`src/rtl/serial_add_ctrl.sv`:
```
// serial_add_ctrl
//   Bit-serial adder controller. A single full-adder cell adds two WIDTH-bit
//   operands one bit per clock, LSB first. A start request is accepted while
//   the block is not busy (IDLE or DONE). The block then runs WIDTH SHIFT
//   cycles and pulses done for one cycle. The registered sum and cout update
//   on entry to DONE and hold until the next result.
//
// Ports
//   clk    in   rising-edge clock
//   rst_n  in   asynchronous active-low reset
//   start  in   request pulse, sampled while busy=0
//   a, b   in   WIDTH-bit operands, captured on the accepting edge
//   cin    in   carry-in, captured on the accepting edge
//   busy   out  high during the WIDTH add steps
//   done   out  one-cycle pulse, sum/cout valid
//   sum    out  a+b+cin mod 2^WIDTH, held until the next result
//   cout   out  carry out of bit WIDTH-1, held with sum
module serial_add_ctrl #(
  parameter int WIDTH = 8
) (
  input  logic             clk,
  input  logic             rst_n,
  input  logic             start,
  input  logic [WIDTH-1:0] a,
  input  logic [WIDTH-1:0] b,
  input  logic             cin,
  output logic             busy,
  output logic             done,
  output logic [WIDTH-1:0] sum,
  output logic             cout
);

  localparam int CNT_W = $clog2(WIDTH) + 1;

  typedef enum logic [1:0] {
    IDLE  = 2'd0,
    SHIFT = 2'd1,
    DONE  = 2'd2
  } state_t;

  state_t state, state_next;

  logic [WIDTH-1:0] sa, sb, sr, sr_next;
  logic             c;
  logic [CNT_W-1:0] cnt;
  logic             fa_s, fa_c;
  logic             accept;
  logic             last;

  // The one and only adder in the block: {carry, sum} of three bits.
  function automatic logic [1:0] full_add(input logic x, input logic y, input logic z);
    return {(x & y) | (x & z) | (y & z), x ^ y ^ z};
  endfunction

  assign {fa_c, fa_s} = full_add(sa[0], sb[0], c);
  assign last         = (cnt == CNT_W'(WIDTH - 1));
  assign busy         = (state == SHIFT);
  assign done         = (state == DONE);

  // Result register shifts right and the new sum bit enters at the MSB.
  // After WIDTH steps the first (LSB) bit has reached position 0.
  always_comb begin
    sr_next            = sr >> 1;
    sr_next[WIDTH-1]   = fa_s;
  end

  always_comb begin
    state_next = state;
    accept     = 1'b0;
    case (state)
      IDLE: begin
        if (start) begin
          accept     = 1'b1;
          state_next = SHIFT;
        end
      end
      SHIFT: begin
        if (last) state_next = DONE;
      end
      DONE: begin
        // A request in the done cycle is accepted, giving WIDTH+1 throughput.
        if (start) begin
          accept     = 1'b1;
          state_next = SHIFT;
        end else begin
          state_next = IDLE;
        end
      end
      default: state_next = IDLE;
    endcase
  end

  always_ff @(posedge clk or negedge rst_n) begin
    if (!rst_n) begin
      state <= IDLE;
      sa    <= '0;
      sb    <= '0;
      sr    <= '0;
      c     <= 1'b0;
      cnt   <= '0;
      sum   <= '0;
      cout  <= 1'b0;
    end else begin
      state <= state_next;
      if (accept) begin
        sa  <= a;
        sb  <= b;
        c   <= cin;
        cnt <= '0;
        sr  <= '0;
      end else if (state == SHIFT) begin
        sa  <= sa >> 1;
        sb  <= sb >> 1;
        c   <= fa_c;
        cnt <= cnt + CNT_W'(1);
        sr  <= sr_next;
        // Output registers take the completed result on the last step edge,
        // so they are valid in the same cycle done is high.
        if (last) begin
          sum  <= sr_next;
          cout <= fa_c;
        end
      end
    end
  end

endmodule

```
`config.mk`:
```
export PLATFORM = ihp-sg13g2
export DESIGN_NAME = serial_add_ctrl
export DESIGN_NICKNAME = d
export VERILOG_FILES = /design/src/rtl/serial_add_ctrl.sv
export SDC_FILE = /design/constraint.sdc
export NUM_CORES = 1
export LEC_CHECK = 0
export BUFFER_PORTS_ARGS = -buffer_cell sg13g2_buf_2
export CAP_MARGIN = 20
export CORE_MARGIN = 24
export CORE_UTILIZATION = 55
export DETAILED_ROUTE_END_ITERATION = 8
export PLACE_DENSITY = 0.81
export SLEW_MARGIN = 40
export SYNTH_ARGS = -nofsm -noshare
export SYNTH_HDL_FRONTEND = slang
export SYNTH_SLANG_ARGS = --single-unit
```
`constraint.sdc`:
```
create_clock -name clk -period 1.2 [get_ports clk]
set_clock_uncertainty 0.05 [all_clocks]
set_input_delay 0.06 -clock clk [delete_from_list [all_inputs] [get_ports clk]]
set_output_delay 0.06 -clock clk [all_outputs]
set_load 0.05 [all_outputs]
```
`ihp-sg13g2_excerpts/config.mk`:
```
# Some lines of ihp-sg13g2/config.mk
# The design's config.mk overrides what is set with ?=.
export DONT_USE_CELLS += \
sg13g2_lgcp_1 \
sg13g2_sighold \
sg13g2_slgcp_1 \
sg13g2_dfrbp_2
export IO_PLACER_V ?= Metal2
export IO_PLACER_H ?= Metal3
export MIN_ROUTING_LAYER    ?= Metal2
export MAX_ROUTING_LAYER    ?= Metal5
```
`ihp-sg13g2_excerpts/tech.lef`:
```
# Some lines of ihp-sg13g2/lef/sg13g2_tech.lef
LAYER Metal1
  TYPE ROUTING ;
  DIRECTION HORIZONTAL ;
  PITCH 0.42 ;
  WIDTH 0.16 ;
END Metal1
LAYER Metal2
  TYPE ROUTING ;
  DIRECTION VERTICAL ;
  PITCH 0.48 ;
  WIDTH 0.20 ;
END Metal2
LAYER Metal3
  TYPE ROUTING ;
  DIRECTION HORIZONTAL ;
  PITCH 0.42 ;
  WIDTH 0.20 ;
END Metal3
LAYER Metal4
  TYPE ROUTING ;
  DIRECTION VERTICAL ;
  PITCH 0.48 ;
  WIDTH 0.20 ;
END Metal4
LAYER Metal5
  TYPE ROUTING ;
  DIRECTION HORIZONTAL ;
  PITCH 0.42 ;
  WIDTH 0.20 ;
END Metal5
# Some lines of ihp-sg13g2/lef/sg13g2_stdcell.lef
SITE CoreSite
  CLASS CORE ;
  SIZE 0.48 BY 3.78 ;
END CoreSite
```
`ihp-sg13g2_excerpts/setRC.tcl`:
```
# Some lines of ihp-sg13g2/setRC.tcl
# kohm/um and pF/um, for estimates until the routed wires are extracted.
set_layer_rc -layer Metal2 -resistance 2.53519E-03 -capacitance 1.69121E-04
set_layer_rc -layer Metal3 -resistance 1.54329E-03 -capacitance 1.82832E-04
set_layer_rc -layer Metal4 -resistance 6.31424E-04 -capacitance 1.66454E-04
set_layer_rc -layer Metal5 -resistance 6.84051E-04 -capacitance 8.57431E-05
set_wire_rc -signal -resistance 2.07259E-03 -capacitance 1.73072E-04
set_wire_rc -clock -resistance 2.48603E-03 -capacitance 1.44812E-04
```
`ihp-sg13g2_excerpts/cells.lib`:
```
/* Parts of the Liberty data used for synthesis and timing (excerpt, values as in the source). It
   holds, for a selection of cell families, the type with the most total area after synthesis (run
   1). It also covers part of the worst setup path after synthesis (run 1). Some of that path's arcs
   have their delay table, in full. Everything else is left out. */
/* ihp-sg13g2/lib/sg13g2_stdcell_typ_1p20V_25C.lib */
library (sg13g2_stdcell_typ_1p20V_25C) {
  delay_model : table_lookup;
  capacitive_load_unit (1,pf);
  leakage_power_unit : "1pW";
  time_unit : "1ns";
  voltage_unit : "1V";
  input_threshold_pct_fall : 50;
  input_threshold_pct_rise : 50;
  nom_temperature : 25;
  nom_voltage : 1.2;
  output_threshold_pct_fall : 50;
  output_threshold_pct_rise : 50;
  slew_lower_threshold_pct_fall : 20;
  slew_lower_threshold_pct_rise : 20;
  slew_upper_threshold_pct_fall : 80;
  slew_upper_threshold_pct_rise : 80;
  operating_conditions (sg13g2_stdcell_typ_1p20V_25C) {
    process : 1;
    temperature : 25;
    voltage : 1.2;
  }
  lu_table_template (TIMING_DELAY_7x7ds1) {
    variable_1 : input_net_transition;
    variable_2 : total_output_net_capacitance;
  }
  cell (sg13g2_a22oi_1) {
    area : 10.8486;
    cell_leakage_power : 138.865;
    pin (Y) {
      direction : "output";
      function : "!((A1*A2)+(B1*B2))";
    }
    pin (A1) {
      direction : "input";
      capacitance : 0.00310361;
    }
    pin (A2) {
      direction : "input";
      capacitance : 0.00309569;
    }
    pin (B1) {
      direction : "input";
      capacitance : 0.00303787;
    }
    pin (B2) {
      direction : "input";
      capacitance : 0.00301539;
    }
  }
  cell (sg13g2_buf_8) {
    area : 23.5872;
    pin (X) {
      direction : "output";
      function : "A";
      timing () {
        related_pin : "A";
        timing_sense : positive_unate;
        timing_type : combinational;
        cell_rise (TIMING_DELAY_7x7ds1) {
          index_1 ("0.0186, 0.0966, 0.174, 0.3294, 0.6408, 1.263, 2.5074");
          index_2 ("0.001, 0.1872, 0.312, 0.5184, 0.864, 1.44, 2.4");
          values ( \
            "0.0558704, 0.128711, 0.172578, 0.244419, 0.365035, 0.565099, 0.898737", \
            "0.0936785, 0.167695, 0.211413, 0.283443, 0.403843, 0.604508, 0.938082", \
            "0.118276, 0.194256, 0.23788, 0.309986, 0.430223, 0.630608, 0.964049", \
            "0.153844, 0.234287, 0.277558, 0.348997, 0.468887, 0.668695, 1.00243", \
            "0.202884, 0.292883, 0.335451, 0.406911, 0.526009, 0.725633, 1.05896", \
            "0.269509, 0.377137, 0.419155, 0.489546, 0.608051, 0.806617, 1.13888", \
            "0.359444, 0.487487, 0.536873, 0.606497, 0.725066, 0.923544, 1.25452" \
          );
        }
      }
    }
    pin (A) {
      direction : "input";
      capacitance : 0.00856578;
    }
  }
  cell (sg13g2_dfrbpq_1) {
    area : 48.9888;
    cell_leakage_power : 510.516;
    pin (Q) {
      direction : "output";
      function : "IQ";
    }
    pin (CLK) {
      direction : "input";
      capacitance : 0.00276968;
    }
    pin (D) {
      direction : "input";
      capacitance : 0.00141962;
    }
    pin (RESET_B) {
      direction : "input";
      capacitance : 0.00508666;
    }
    ff (IQ,IQN) {
      clear : "RESET_B'";
      clocked_on : "CLK";
      next_state : "D";
    }
  }
  cell (sg13g2_mux2_1) {
    area : 18.144;
    cell_leakage_power : 246.339;
    pin (X) {
      direction : "output";
      function : "(!S*A0)+(S*A1)";
    }
    pin (A0) {
      direction : "input";
      capacitance : 0.00278055;
    }
    pin (A1) {
      direction : "input";
      capacitance : 0.00288461;
    }
    pin (S) {
      direction : "input";
      capacitance : 0.00505031;
    }
  }
  cell (sg13g2_nand2_1) {
    area : 7.2576;
    cell_leakage_power : 81.2456;
    pin (Y) {
      direction : "output";
      function : "!(A*B)";
    }
    pin (A) {
      direction : "input";
      capacitance : 0.00288593;
    }
    pin (B) {
      direction : "input";
      capacitance : 0.00297812;
    }
  }
  cell (sg13g2_nor2_2) {
    area : 10.8864;
    pin (Y) {
      direction : "output";
      function : "!(A+B)";
      timing () {
        related_pin : "B";
        timing_sense : negative_unate;
        timing_type : combinational;
        cell_rise (TIMING_DELAY_7x7ds1) {
          index_1 ("0.0186, 0.0966, 0.174, 0.3294, 0.6408, 1.263, 2.5074");
          index_2 ("0.001, 0.0234, 0.039, 0.0648, 0.108, 0.18, 0.3");
          values ( \
            "0.0310609, 0.0993172, 0.144975, 0.219761, 0.344584, 0.552478, 0.899323", \
            "0.0515849, 0.133242, 0.179925, 0.255235, 0.380412, 0.588677, 0.935714", \
            "0.062146, 0.161613, 0.212425, 0.289809, 0.415365, 0.623506, 0.970105", \
            "0.0767924, 0.204997, 0.266687, 0.354271, 0.486423, 0.696637, 1.04305", \
            "0.0960221, 0.26652, 0.346924, 0.456857, 0.612191, 0.839146, 1.19266", \
            "0.121341, 0.34647, 0.454533, 0.599503, 0.797765, 1.07213, 1.46405", \
            "0.153764, 0.45101, 0.594452, 0.790402, 1.05603, 1.41106, 1.90204" \
          );
        }
      }
    }
    pin (A) {
      direction : "input";
      capacitance : 0.00580332;
    }
    pin (B) {
      direction : "input";
      capacitance : 0.00560432;
    }
  }
  cell (sg13g2_o21ai_1) {
    area : 9.072;
    cell_leakage_power : 126.64;
    pin (Y) {
      direction : "output";
      function : "!((A1+A2)*B1)";
    }
    pin (A1) {
      direction : "input";
      capacitance : 0.00337155;
    }
    pin (A2) {
      direction : "input";
      capacitance : 0.0033406;
    }
    pin (B1) {
      direction : "input";
      capacitance : 0.00320963;
    }
  }
}
```
* Word-level counts from Yosys, hierarchy flattened
Index checks and enable logic that the tools add are counted.
** Word-level totals
- Bits in registers :: 40
- Input bits :: 20
- Output and inout bits :: 11
- Logic and storage cells :: 43
** Cells by class
- $add $sub $neg :: 1
- Equal/unequal tests :: 5
- Mux-type cells :: 16
- Bitwise logic cells :: 8
- Reductions and logical operators :: 5
** Operators by type and width (number)
- $mux 8 :: 6
- $mux 4 :: 2
- $pmux 2 s3 :: 1
- $mux 1 :: 5
- $add 4x1->4 const B :: 1
- $eq 4x3->1 const B :: 1
- $mux 2 :: 2
- $and 1x1->1 :: 3
- $reduce_and 3->1 :: 1
- $eq 2x1->1 const B :: 1
- $eq 2x2->1 const B :: 1
- $logic_not 2->1 :: 1
- $ne 2x1->1 const B :: 1
- $ne 2x2->1 const B :: 1
- $or 1x1->1 :: 2
- $reduce_and 2->1 :: 1
- $reduce_bool 2->1 :: 1
- $reduce_or 2->1 :: 1
- $xor 1x1->1 :: 2
- $not 1->1 :: 1

* Logic depth before layout (Yosys ltp)
Gate-level depths: netlist (run 1).
- Depth in word-level cells :: 5
- Gate-level depth with buffers :: 6
- Depth with buffers taken out :: 5

* Worst setup path after synthesis (run 1)
No wires, ideal clock.
- Kind :: flip-flop to flip-flop
- Start point :: register cnt[0]
- End point :: register cout
- Library setup time :: 123 ps
- Arrival time :: 749 ps
- Data required time :: 1027 ps
- Setup slack :: 278 ps
- Stages on the path, launching flop included :: 6
- Path buffers :: 1
- Period minus slack after synthesis :: 922 ps
- Path through :: dfrbpq_1 > nand3_1 > or2_1 > nor2_2 > buf_8 > mux2_1
** On the way
- Longest elaborated chain between the ends :: 2
** RTL lines
- start, declared :: line 45 : logic [CNT_W-1:0] cnt;
- start signal, assigned :: line 115 : cnt <= cnt + CNT_W'(1);
- $eq 4x3->1 :: line 56 : assign last = (cnt == CNT_W'(WIDTH - 1));
- $reduce_and 3->1 (no source line)
- end signal, assigned :: line 102 : cout <= 1'b0;
- end signal, assigned :: line 121 : cout <= fa_c;
- end, declared :: line 30 : output logic cout
No other way between the ends.
A chain may end at the register's enable or synchronous reset.

* Worst setup path in the final report (run 1)
- Start point :: register state[0]
- End point :: output busy
** On the way
- Longest elaborated chain between the ends :: 1
** RTL lines
- start, declared :: line 41 : state_t state, state_next;
- start signal, assigned :: line 104 : state <= state_next;
- $eq 2x1->1 :: line 57 : assign busy = (state == SHIFT);
- end, declared :: line 27 : output logic busy,
No other way between the ends.

* Cells and area after synthesis (run 1), for the excerpt's cell types
** Cells by type
- dfrbpq_1 :: number 39, total area 1910.6 um^2
- mux2_1 :: number 11, total area 199.6 um^2
- nand2_1 :: number 21, total area 152.4 um^2
- a22oi_1 :: number 13, total area 141.0 um^2
- o21ai_1 :: number 11, total area 99.8 um^2
- buf_8 :: number 3, total area 70.8 um^2
- nor2_2 :: number 2, total area 21.8 um^2
- other types (17) :: number 56, total area 499.0 um^2
- all cells :: number 156, total area 3094.9 um^2

* Cell delays on the worst setup path before layout (run 1)
No wires, ideal clock.
** Start of the path
- Kind :: flip-flop to flip-flop
- Clock arrival at the launching flip-flop :: 0.0000 ns
** Arc by arc
- dfrbpq_1 :: pins CLK->Q, edge in and out rise->rise, input transition 0.0000 ns, output load 0.0156 pF, cell delay 0.1896 ns
- nand3_1 :: pins B->Y, edge in and out rise->fall, input transition 0.0730 ns, output load 0.0054 pF, cell delay 0.0992 ns
- or2_1 :: pins B->X, edge in and out fall->fall, input transition 0.0748 ns, output load 0.0084 pF, cell delay 0.1305 ns
- nor2_2 :: pins B->Y, edge in and out fall->rise, input transition 0.0443 ns, output load 0.0138 pF, cell delay 0.0794 ns
- buf_8 :: pins A->X, edge in and out rise->rise, input transition 0.0778 ns, output load 0.0444 pF, cell delay 0.1018 ns
- mux2_1 :: pins S->X, edge in and out rise->fall, input transition 0.0378 ns, output load 0.0014 pF, cell delay 0.1481 ns
** End of the path
- Arrival time :: 0.7485 ns
- Data required time :: 1.0266 ns
- Setup slack :: 0.2781 ns

==> out/summary.txt, run 1 <==
routed wl Metal4: 50 um
Synth Cell Area: 3100 um2
CTS tree: done
clk sinks: 39
Vias: 1284
worst r2r src: cnt[0]$_DFFE_PN0P_
CP cell instances: nand2b_2 > inv_2 > buf_2 > buf_4 > buf_4
nets: 244
n_diodes: 0
wire length per cell: 24.3 um
Reg-to-Reg End: sum[2]$_DFFE_PN0P_
DRT antenna net count: 0
startpoint types: register
RSZ-0062 raised after global routing: no
global-route wire length before repair: 8770 um
Seq/Total Area, Yosys: 0.617
Hold Violations, Final: 0
DR WL Metal3: 2310 um
Die Ht: 123 um
min-delay worst type: in2async
CP delay by family, top: buffers and inverters
max-fanout violation count: 0
dpl ws: 0.117 ns
Critical Path End Type: primary output
final setup fails: 0
Synth top cells by count: dfrbpq_1, nand2_1, a22oi_1
final worst-path setup slack: 0.0956 ns
Synth Instances: 156
uppermost layer routed: Metal4
count leader, synth: dfrbpq_1
Critical Path Source: state[0]$_DFFE_PN0P_
post-synth top area cell: dfrbpq_1
DP Area: 3400 um2
DRC violations left: 0
antenna violations before repair: 0
CP max stage delay: 0.22 ns
WP buf/inv: 4
period utilisation layout: 0.920
TNS Setup: 0 ns
crit path DAT: 0.99 ns
H-tree depth: 3
Crit-path slowest cell: dfrbpq_1
syn avg cell area: 19.8 um2
Reg2Reg Depth: 5
slew margin rel.: 0.907
area growth from synthesis to layout: 23.8%
Syn. warnings: 1
drt initial violations: 57
clock root buffer: buf_4
fin area: 3830 um2
largest cells by area after synthesis: dfrbpq_1, mux2_1, nand2_1
max cap viols: 0
Worst Path Max Fanout: 8
Yosys reg bits: 39
CTS clk-pin slew, worst paths: 0.04 ns
Vias/cell: 5.76
Core Rows: 19
Slew @ Worst Pin: 0.232 ns
CTS max path bufs: 2
flop2flop setup slack: 0.12 ns
Yosys top cell area share: 0.617
total power per unit cell area: 1210 nW/um2
GRT Resource Usage Total: 0.0512
port bufs: 30
share of cells above drive strength 1: 0.229
critical path data required time: 1.09 ns
Leak Pwr: 125 nW
GRT overflow: 0
top_reg_cell synth: dfrbpq_1
DRT Pass-1 Iters: 4
total core area: 5380 um2
Tot Pwr: 4.65 mW
worst setup path category: reg2out
Unique masters post-synth: 24
min cycle time layout: 1.10 ns
Final Slew Violations: 0
HPWL after DPL: 3990 um
run status: finished clean
vias in the first global route: 1371
Die ar.: 15100 um2
fmax: 905 MHz
Tap Cells: 0
num ports: 31
worst-skew pair later-pin latency: 0.21 ns
Synthesized Nets: 176
Most common cell on crit path: buf_4
Peak VDD IR: 8.23 mV
Num CTS Buffers: 9
Metal2 WL: 3050 um
Starting Density: 0.576
largest net degree at the start of global routing: 9
DIE WIDTH: 123 um
GP Congestion: 0.500
total wire length: 5410 um
==> through the flow <==
step           hold WS [ns]  utilization  cells
6_report             0.0296        0.713    223
3_3_place_gp          0.171        0.633    196
5_1_grt              0.0166        0.713    223
3_5_place_dp          0.173        0.633    196
4_1_cts              0.0131        0.711    223
2_1_floorplan         0.106            -    156
==> worst max path at each step <==
stage,endpoint,slack (ns),depth (start not counted)
finish,busy,0.1,5
global route,busy,0.003,5
CTS,busy,0.02,5
detailed placement,sum[2]$_DFFE_PN0P_,0.12,5
global placement,sum[3]$_DFFE_PN0P_,0.17,5
floorplan,cout$_DFFE_PN0P_,0.28,5
==> logic make-up (layout without fill, tap and decap cells) <==
kind of cell    count (synthesis)  in the layout  synth area share
simple gates                   45             45             0.120
flops                          39             39             0.617
compound gates                 37             37             0.119
buf+inv                        20             87            0.0604
mux                            11             11            0.0645
xor+xnor                        4              4            0.0188
==> sequential cells by signal (all words and copies together) (netlist names) <==
| register | cells |
|---|---|
| sb | 8 |
| state | 2 |
| cnt | 4 |
| sum | 8 |
| c | 1 |
| sr | 7 |
| sa | 8 |
| cout | 1 |
==> final cells by class <==
class	count	area, um2
flip-flops and latches	39	1910
fillers	235	1550
clock buffers	9	131
clock inverters	1	5.44
multi-input cells	97	998
repair buffers	65	720
inverters	12	67.1
==> worst register-to-register path: stages, from the launching register on <==
cell and delay, ns:
dfrbpq_1 0.22, nand3_1 0.12, or2_1 0.14, nor2_2 0.09
buf_2 0.16, mux2_1 0.18
==> where the power goes <==
part	internal, mW	total (mW)	switching, mW
Sequential	2.52	2.74	0.214
Combinational	0.582	1.37	0.786
Clock	0.277	0.542	0.265
==> per-layer routing <==
layer,GRT usage,up-vias
Metal1,-,689
Metal2,0.133,578
Metal5,0,-
Metal3,0.0786,17
Metal4,0,0
==> layout by cell type (no fill, tap or decap), types with 10 or more instances in the layout <==
| master | instances |
|---|---|
| buf_2 | 35 |
| a21oi_1 | 11 |
| dfrbpq_1 | 39 |
| buf_4 | 11 |
| mux2_1 | 11 |
| o21ai_1 | 11 |
| buf_1 | 10 |
| nand2_1 | 21 |
| dlygate4sd3_1 | 17 |
| a22oi_1 | 13 |
| inv_1 | 12 |
==> timing repair <==
item                                    CTS  global route
gates resized for setup                   2             2
setup buffers                             0             0
endpoints found under the setup margin    1             1
hold buffers                             17             0
hold endpoints to repair                 17             0
Power figures use the tool's default switching activity.
==> inputs of run 2 (changes only) <==
--- a/config.mk
+++ b/config.mk
@@ -6,11 +6,11 @@
 export NUM_CORES = 1
 export LEC_CHECK = 0
 export BUFFER_PORTS_ARGS = -buffer_cell sg13g2_buf_2
-export CAP_MARGIN = 20
 export CORE_MARGIN = 24
 export CORE_UTILIZATION = 55
 export DETAILED_ROUTE_END_ITERATION = 8
 export PLACE_DENSITY = 0.81
+export SETUP_SLACK_MARGIN = 0.15
 export SLEW_MARGIN = 40
 export SYNTH_ARGS = -nofsm -noshare
 export SYNTH_HDL_FRONTEND = slang
==> out/summary.txt, run 2 (synthesis gave the netlist of run 1 again) <==
run status: finished clean
fmax: 1000 MHz
RSZ-0062 raised after global routing: no
Metal2 WL: 3130 um
min-delay worst type: in2async
GRT overflow: 0
total wire length: 5500 um
period utilisation layout: 0.832
Num CTS Buffers: 9
max-fanout violation count: 0
area growth from synthesis to layout: 27.0%
share of cells above drive strength 1: 0.253
Vias/cell: 5.72
H-tree depth: 3
Multi-input gate area: 998 um2
dpl ws: 0.117 ns
most frequent cells in the layout: buf_2, dfrbpq_1, nand2_1, dlygate4sd3_1, a22oi_1
Peak VDD IR: 6.08 mV
DIE WIDTH: 123 um
GRT Resource Usage Total: 0.0512
routed wl Metal4: 43 um
flip-flop and latch area: 1920 um2
num ports: 31
Die ar.: 15100 um2
Hold Violations, Final: 0
Worst Path Max Fanout: 8
clk sinks: 39
fin area: 3930 um2
DRC violations left: 0
Core Rows: 19
worst-skew pair later-pin latency: 0.22 ns
DRT antenna net count: 0
DRT Pass-1 Iters: 4
clock root buffer: buf_4
max cap viols: 0
startpoint types: register
Hold WS: 0.0233 ns
slew margin rel.: 0.908
wire length per cell: 24.0 um
HPWL after DPL: 3990 um
worst setup path category: reg2reg
total power per unit cell area: 1210 nW/um2
Starting Density: 0.576
Die Ht: 123 um
critical path data required time: 1.25 ns
final core occ: 0.731
placed cells: 196
final setup fails: 0
global-route wire length before repair: 8790 um
n_diodes: 0
port bufs: 30
Tot Pwr: 4.77 mW
total core area: 5380 um2
Critical Path End Type: register
Vias: 1311
largest net degree at the start of global routing: 9
CTS tree: done
uppermost layer routed: Metal4
min cycle time layout: 0.998 ns
CTS clk-pin slew, worst paths: 0.04 ns
DP Area: 3400 um2
Non-Filler Instances: 229
Slew @ Worst Pin: 0.231 ns
nets: 250
Leak Pwr: 121 nW
most common cell after layout, fill and taps aside: buf_2
GP Congestion: 0.500
DR WL Metal3: 2330 um
fillers: 230
crit path DAT: 1.05 ns
TNS Setup: 0 ns
Final Slew Violations: 0
vias in the first global route: 1375
antenna violations before repair: 0
largest registers: sa x8, sb x8, sum x8
Tap Cells: 0
drt initial violations: 68
CTS max path bufs: 2
final worst-path setup slack: 0.202 ns
## run 2: routing by layer
metal | up-vias | global-route usage
Metal5 | - | 0
Metal4 | 0 | 0
Metal3 | 12 | 0.0786
Metal2 | 596 | 0.132
Metal1 | 703 | -
## run 2: final timing paths
kind / startpoint / to / slack [ns] / cells past startpoint
worst max-delay path: cnt[2]$_DFFE_PN0P_ / sum[2]$_DFFE_PN0P_ / 0.20 / 5
worst min register to register: sb[5]$_DFFE_PN0P_ / sb[5]$_DFFE_PN0P_ / 0.24 / 2
worst min-delay path: rst_n / sb[1]$_DFFE_PN0P_ / 0.02 / 1
worst max register to register: cnt[2]$_DFFE_PN0P_ / sum[2]$_DFFE_PN0P_ / 0.20 / 5
max in group asynchronous: rst_n / sr[6]$_DFFE_PN0P_ / 0.65 / 3
min in group clk: start / state[0]$_DFFE_PN0P_ / 0.08 / 3
## run 2: cell type report
type                            instances  area share
Clock inverter                          1     0.00139
Timing Repair Buffer                   71       0.206
Clock buffer                            9      0.0332
Sequential cell                        39       0.488
Inverter                               12      0.0180
Multi-Input combinational cell         97       0.254
## run 2: power by group
part	switching, mW	internal (mW)	total, mW
sequential	0.216	2.53	2.75
combinational	0.810	0.661	1.47
clock	0.272	0.277	0.549
total	1.30	3.47	4.77
## run 2: worst max-delay path: stages (launching register included)
cell,delay (ns)
dfrbpq_1,0.20
nand3_1,0.12
or2_1,0.15
nor2_2,0.10
buf_8,0.11
mux2_1,0.15
## run 2: timing repair
item | 4_1_cts | 5_1_grt
pin swaps | 0 | 3
setup endpoints to repair | 9 | 31
hold buffers | 17 | 0
setup buffers | 0 | 6
hold endpoints to repair | 17 | 0
gates resized for setup | 9 | 7
==> inputs of run 3 (changes only) <==
--- a/config.mk
+++ b/config.mk
@@ -6,10 +6,11 @@
 export NUM_CORES = 1
 export LEC_CHECK = 0
 export BUFFER_PORTS_ARGS = -buffer_cell sg13g2_buf_2
+export CORE_ASPECT_RATIO = 1.5
 export CORE_MARGIN = 24
-export CORE_UTILIZATION = 55
+export CORE_UTILIZATION = 49
 export DETAILED_ROUTE_END_ITERATION = 8
-export PLACE_DENSITY = 0.81
+export PLACE_DENSITY = 0.76
 export SETUP_SLACK_MARGIN = 0.15
 export SLEW_MARGIN = 40
 export SYNTH_ARGS = -nofsm -noshare
==> constraint.sdc (replaced) <==
create_clock -name clk -period 0.9 [get_ports clk]
set_clock_uncertainty 0.05 [all_clocks]
set_input_delay 0.045 -clock clk [delete_from_list [all_inputs] [get_ports clk]]
set_output_delay 0.045 -clock clk [all_outputs]
set_load 0.05 [all_outputs]
==> out/summary.txt, run 3 (synthesis gave the netlist of run 1 again) <==
largest registers: sa x8, sb x8, sum x8
min-delay worst type: in2reg
run status: complete, but fails checks
HPWL after DPL: 4250 um
most common cell after layout, fill and taps aside: buf_2
total wire length: 6320 um
flop2flop setup slack: -0.10 ns
worst setup path category: reg2reg
Die Ht: 145 um
Core Rows: 25
drt initial violations: 92
most frequent cells in the layout: buf_2, dfrbpq_1, buf_1, dlygate4sd3_1, nand2_1
clk sinks: 39
TNS Setup: -2.35 ns
n_diodes: 0
Hold Path Stages: 3
nets: 278
Die ar.: 16400 um2
GP Congestion: 0.508
crit path DAT: 1.05 ns
DIE WIDTH: 113 um
RSZ-0062 raised after global routing: yes
critical path data required time: 0.94 ns
Non-Filler Instances: 263
min cycle time layout: 1.00 ns
H-tree depth: 3
largest net degree at the start of global routing: 9
Final Slew Violations: 0
Hold WS: 0.0461 ns
dpl ws: -0.0676 ns
startpoint types: register
share of cells above drive strength 1: 0.297
max cap viols: 0
total core area: 6120 um2
final worst-path setup slack: -0.103 ns
Reg2Reg Depth: 8
Vias/cell: 5.48
area growth from synthesis to layout: 43.1%
fmax: 997 MHz
Vias: 1440
DRT Pass-1 Iters: 4
DRT antenna net count: 0
global-route wire length before repair: 9650 um
GRT Resource Usage Total: 0.0540
Hold Violations, Final: 0
GRT overflow: 0
Tot Pwr: 7.15 mW
num ports: 31
clock root buffer: buf_4
Worst Path Max Fanout: 6
wire length per cell: 24.0 um
antenna violations before repair: 0
slew margin rel.: 0.911
Num CTS Buffers: 9
DP Area: 3610 um2
violated checks: negative setup slack
Peak VDD IR: 10.7 mV
Starting Density: 0.505
CTS clk-pin slew, worst paths: 0.05 ns
DRC violations left: 0
fin area: 4430 um2
final core occ: 0.724
CTS max path bufs: 2
CTS tree: done
period utilisation layout: 1.11
vias in the first global route: 1491
Tap Cells: 0
port bufs: 30
max-fanout violation count: 0
final setup fails: 37
placed cells: 213
Critical Path End Type: register
worst-skew pair later-pin latency: 0.22 ns
Slew @ Worst Pin: 0.224 ns
total power per unit cell area: 1610 nW/um2
Leak Pwr: 145 nW
## run 3: changes by cell type in the layout (fill, tap and decap cells not counted), sizes merged
cell	before	now
dlygate4sd3	17	18
buf	63	96
## run 3: metal layers
metal   routed length (um)  GRT usage
Metal4                 176          0
Metal3                2470     0.0771
Metal2                3670      0.146
Metal5                   0          0
## run 3: power breakdown
| group | switching, mW | internal (mW) |
|---|---|---|
| logic | 1.27 | 1.36 |
| registers | 0.288 | 3.37 |
| clock network | 0.412 | 0.445 |
## run 3: final timing paths
path                                 startpoint                   end
hold / removal                            start  state[0]$_DFFE_PN0P_
setup reg to reg           state[1]$_DFFE_PN0P_     sb[6]$_DFFE_PN0P_
hold reg to reg               sb[5]$_DFFE_PN0P_     sb[5]$_DFFE_PN0P_
max in group asynchronous                 rst_n     sa[5]$_DFFE_PN0P_
setup / recovery           state[1]$_DFFE_PN0P_     sb[6]$_DFFE_PN0P_
min in group asynchronous                 rst_n     sb[6]$_DFFE_PN0P_
## run 3: worst max-delay path, cell delays in order (launching register included)
cell and delay [ns]:
dfrbpq_1 0.18, nand2b_2 0.12, buf_2 0.10, inv_4 0.05
buf_8 0.08, buf_1 0.07, and2_1 0.09, a21oi_1 0.04
o21ai_1 0.10
## run 3: cell type report
type	instances	area (um2)
inverter	12	70.8
fill	268	1690
timing repair buffer	99	1230
clock buffer	15	174
multi-input combinational	97	1030
clock inverter	1	5.44
sequential	39	1920
## run 3: what timing repair did
action	CTS	global route
gates resized for setup	24	9
setup buffers	11	5
hold buffers	17	1
endpoints found under the hold margin	17	1
pin swaps	10	9
endpoints found under the setup margin	41	41
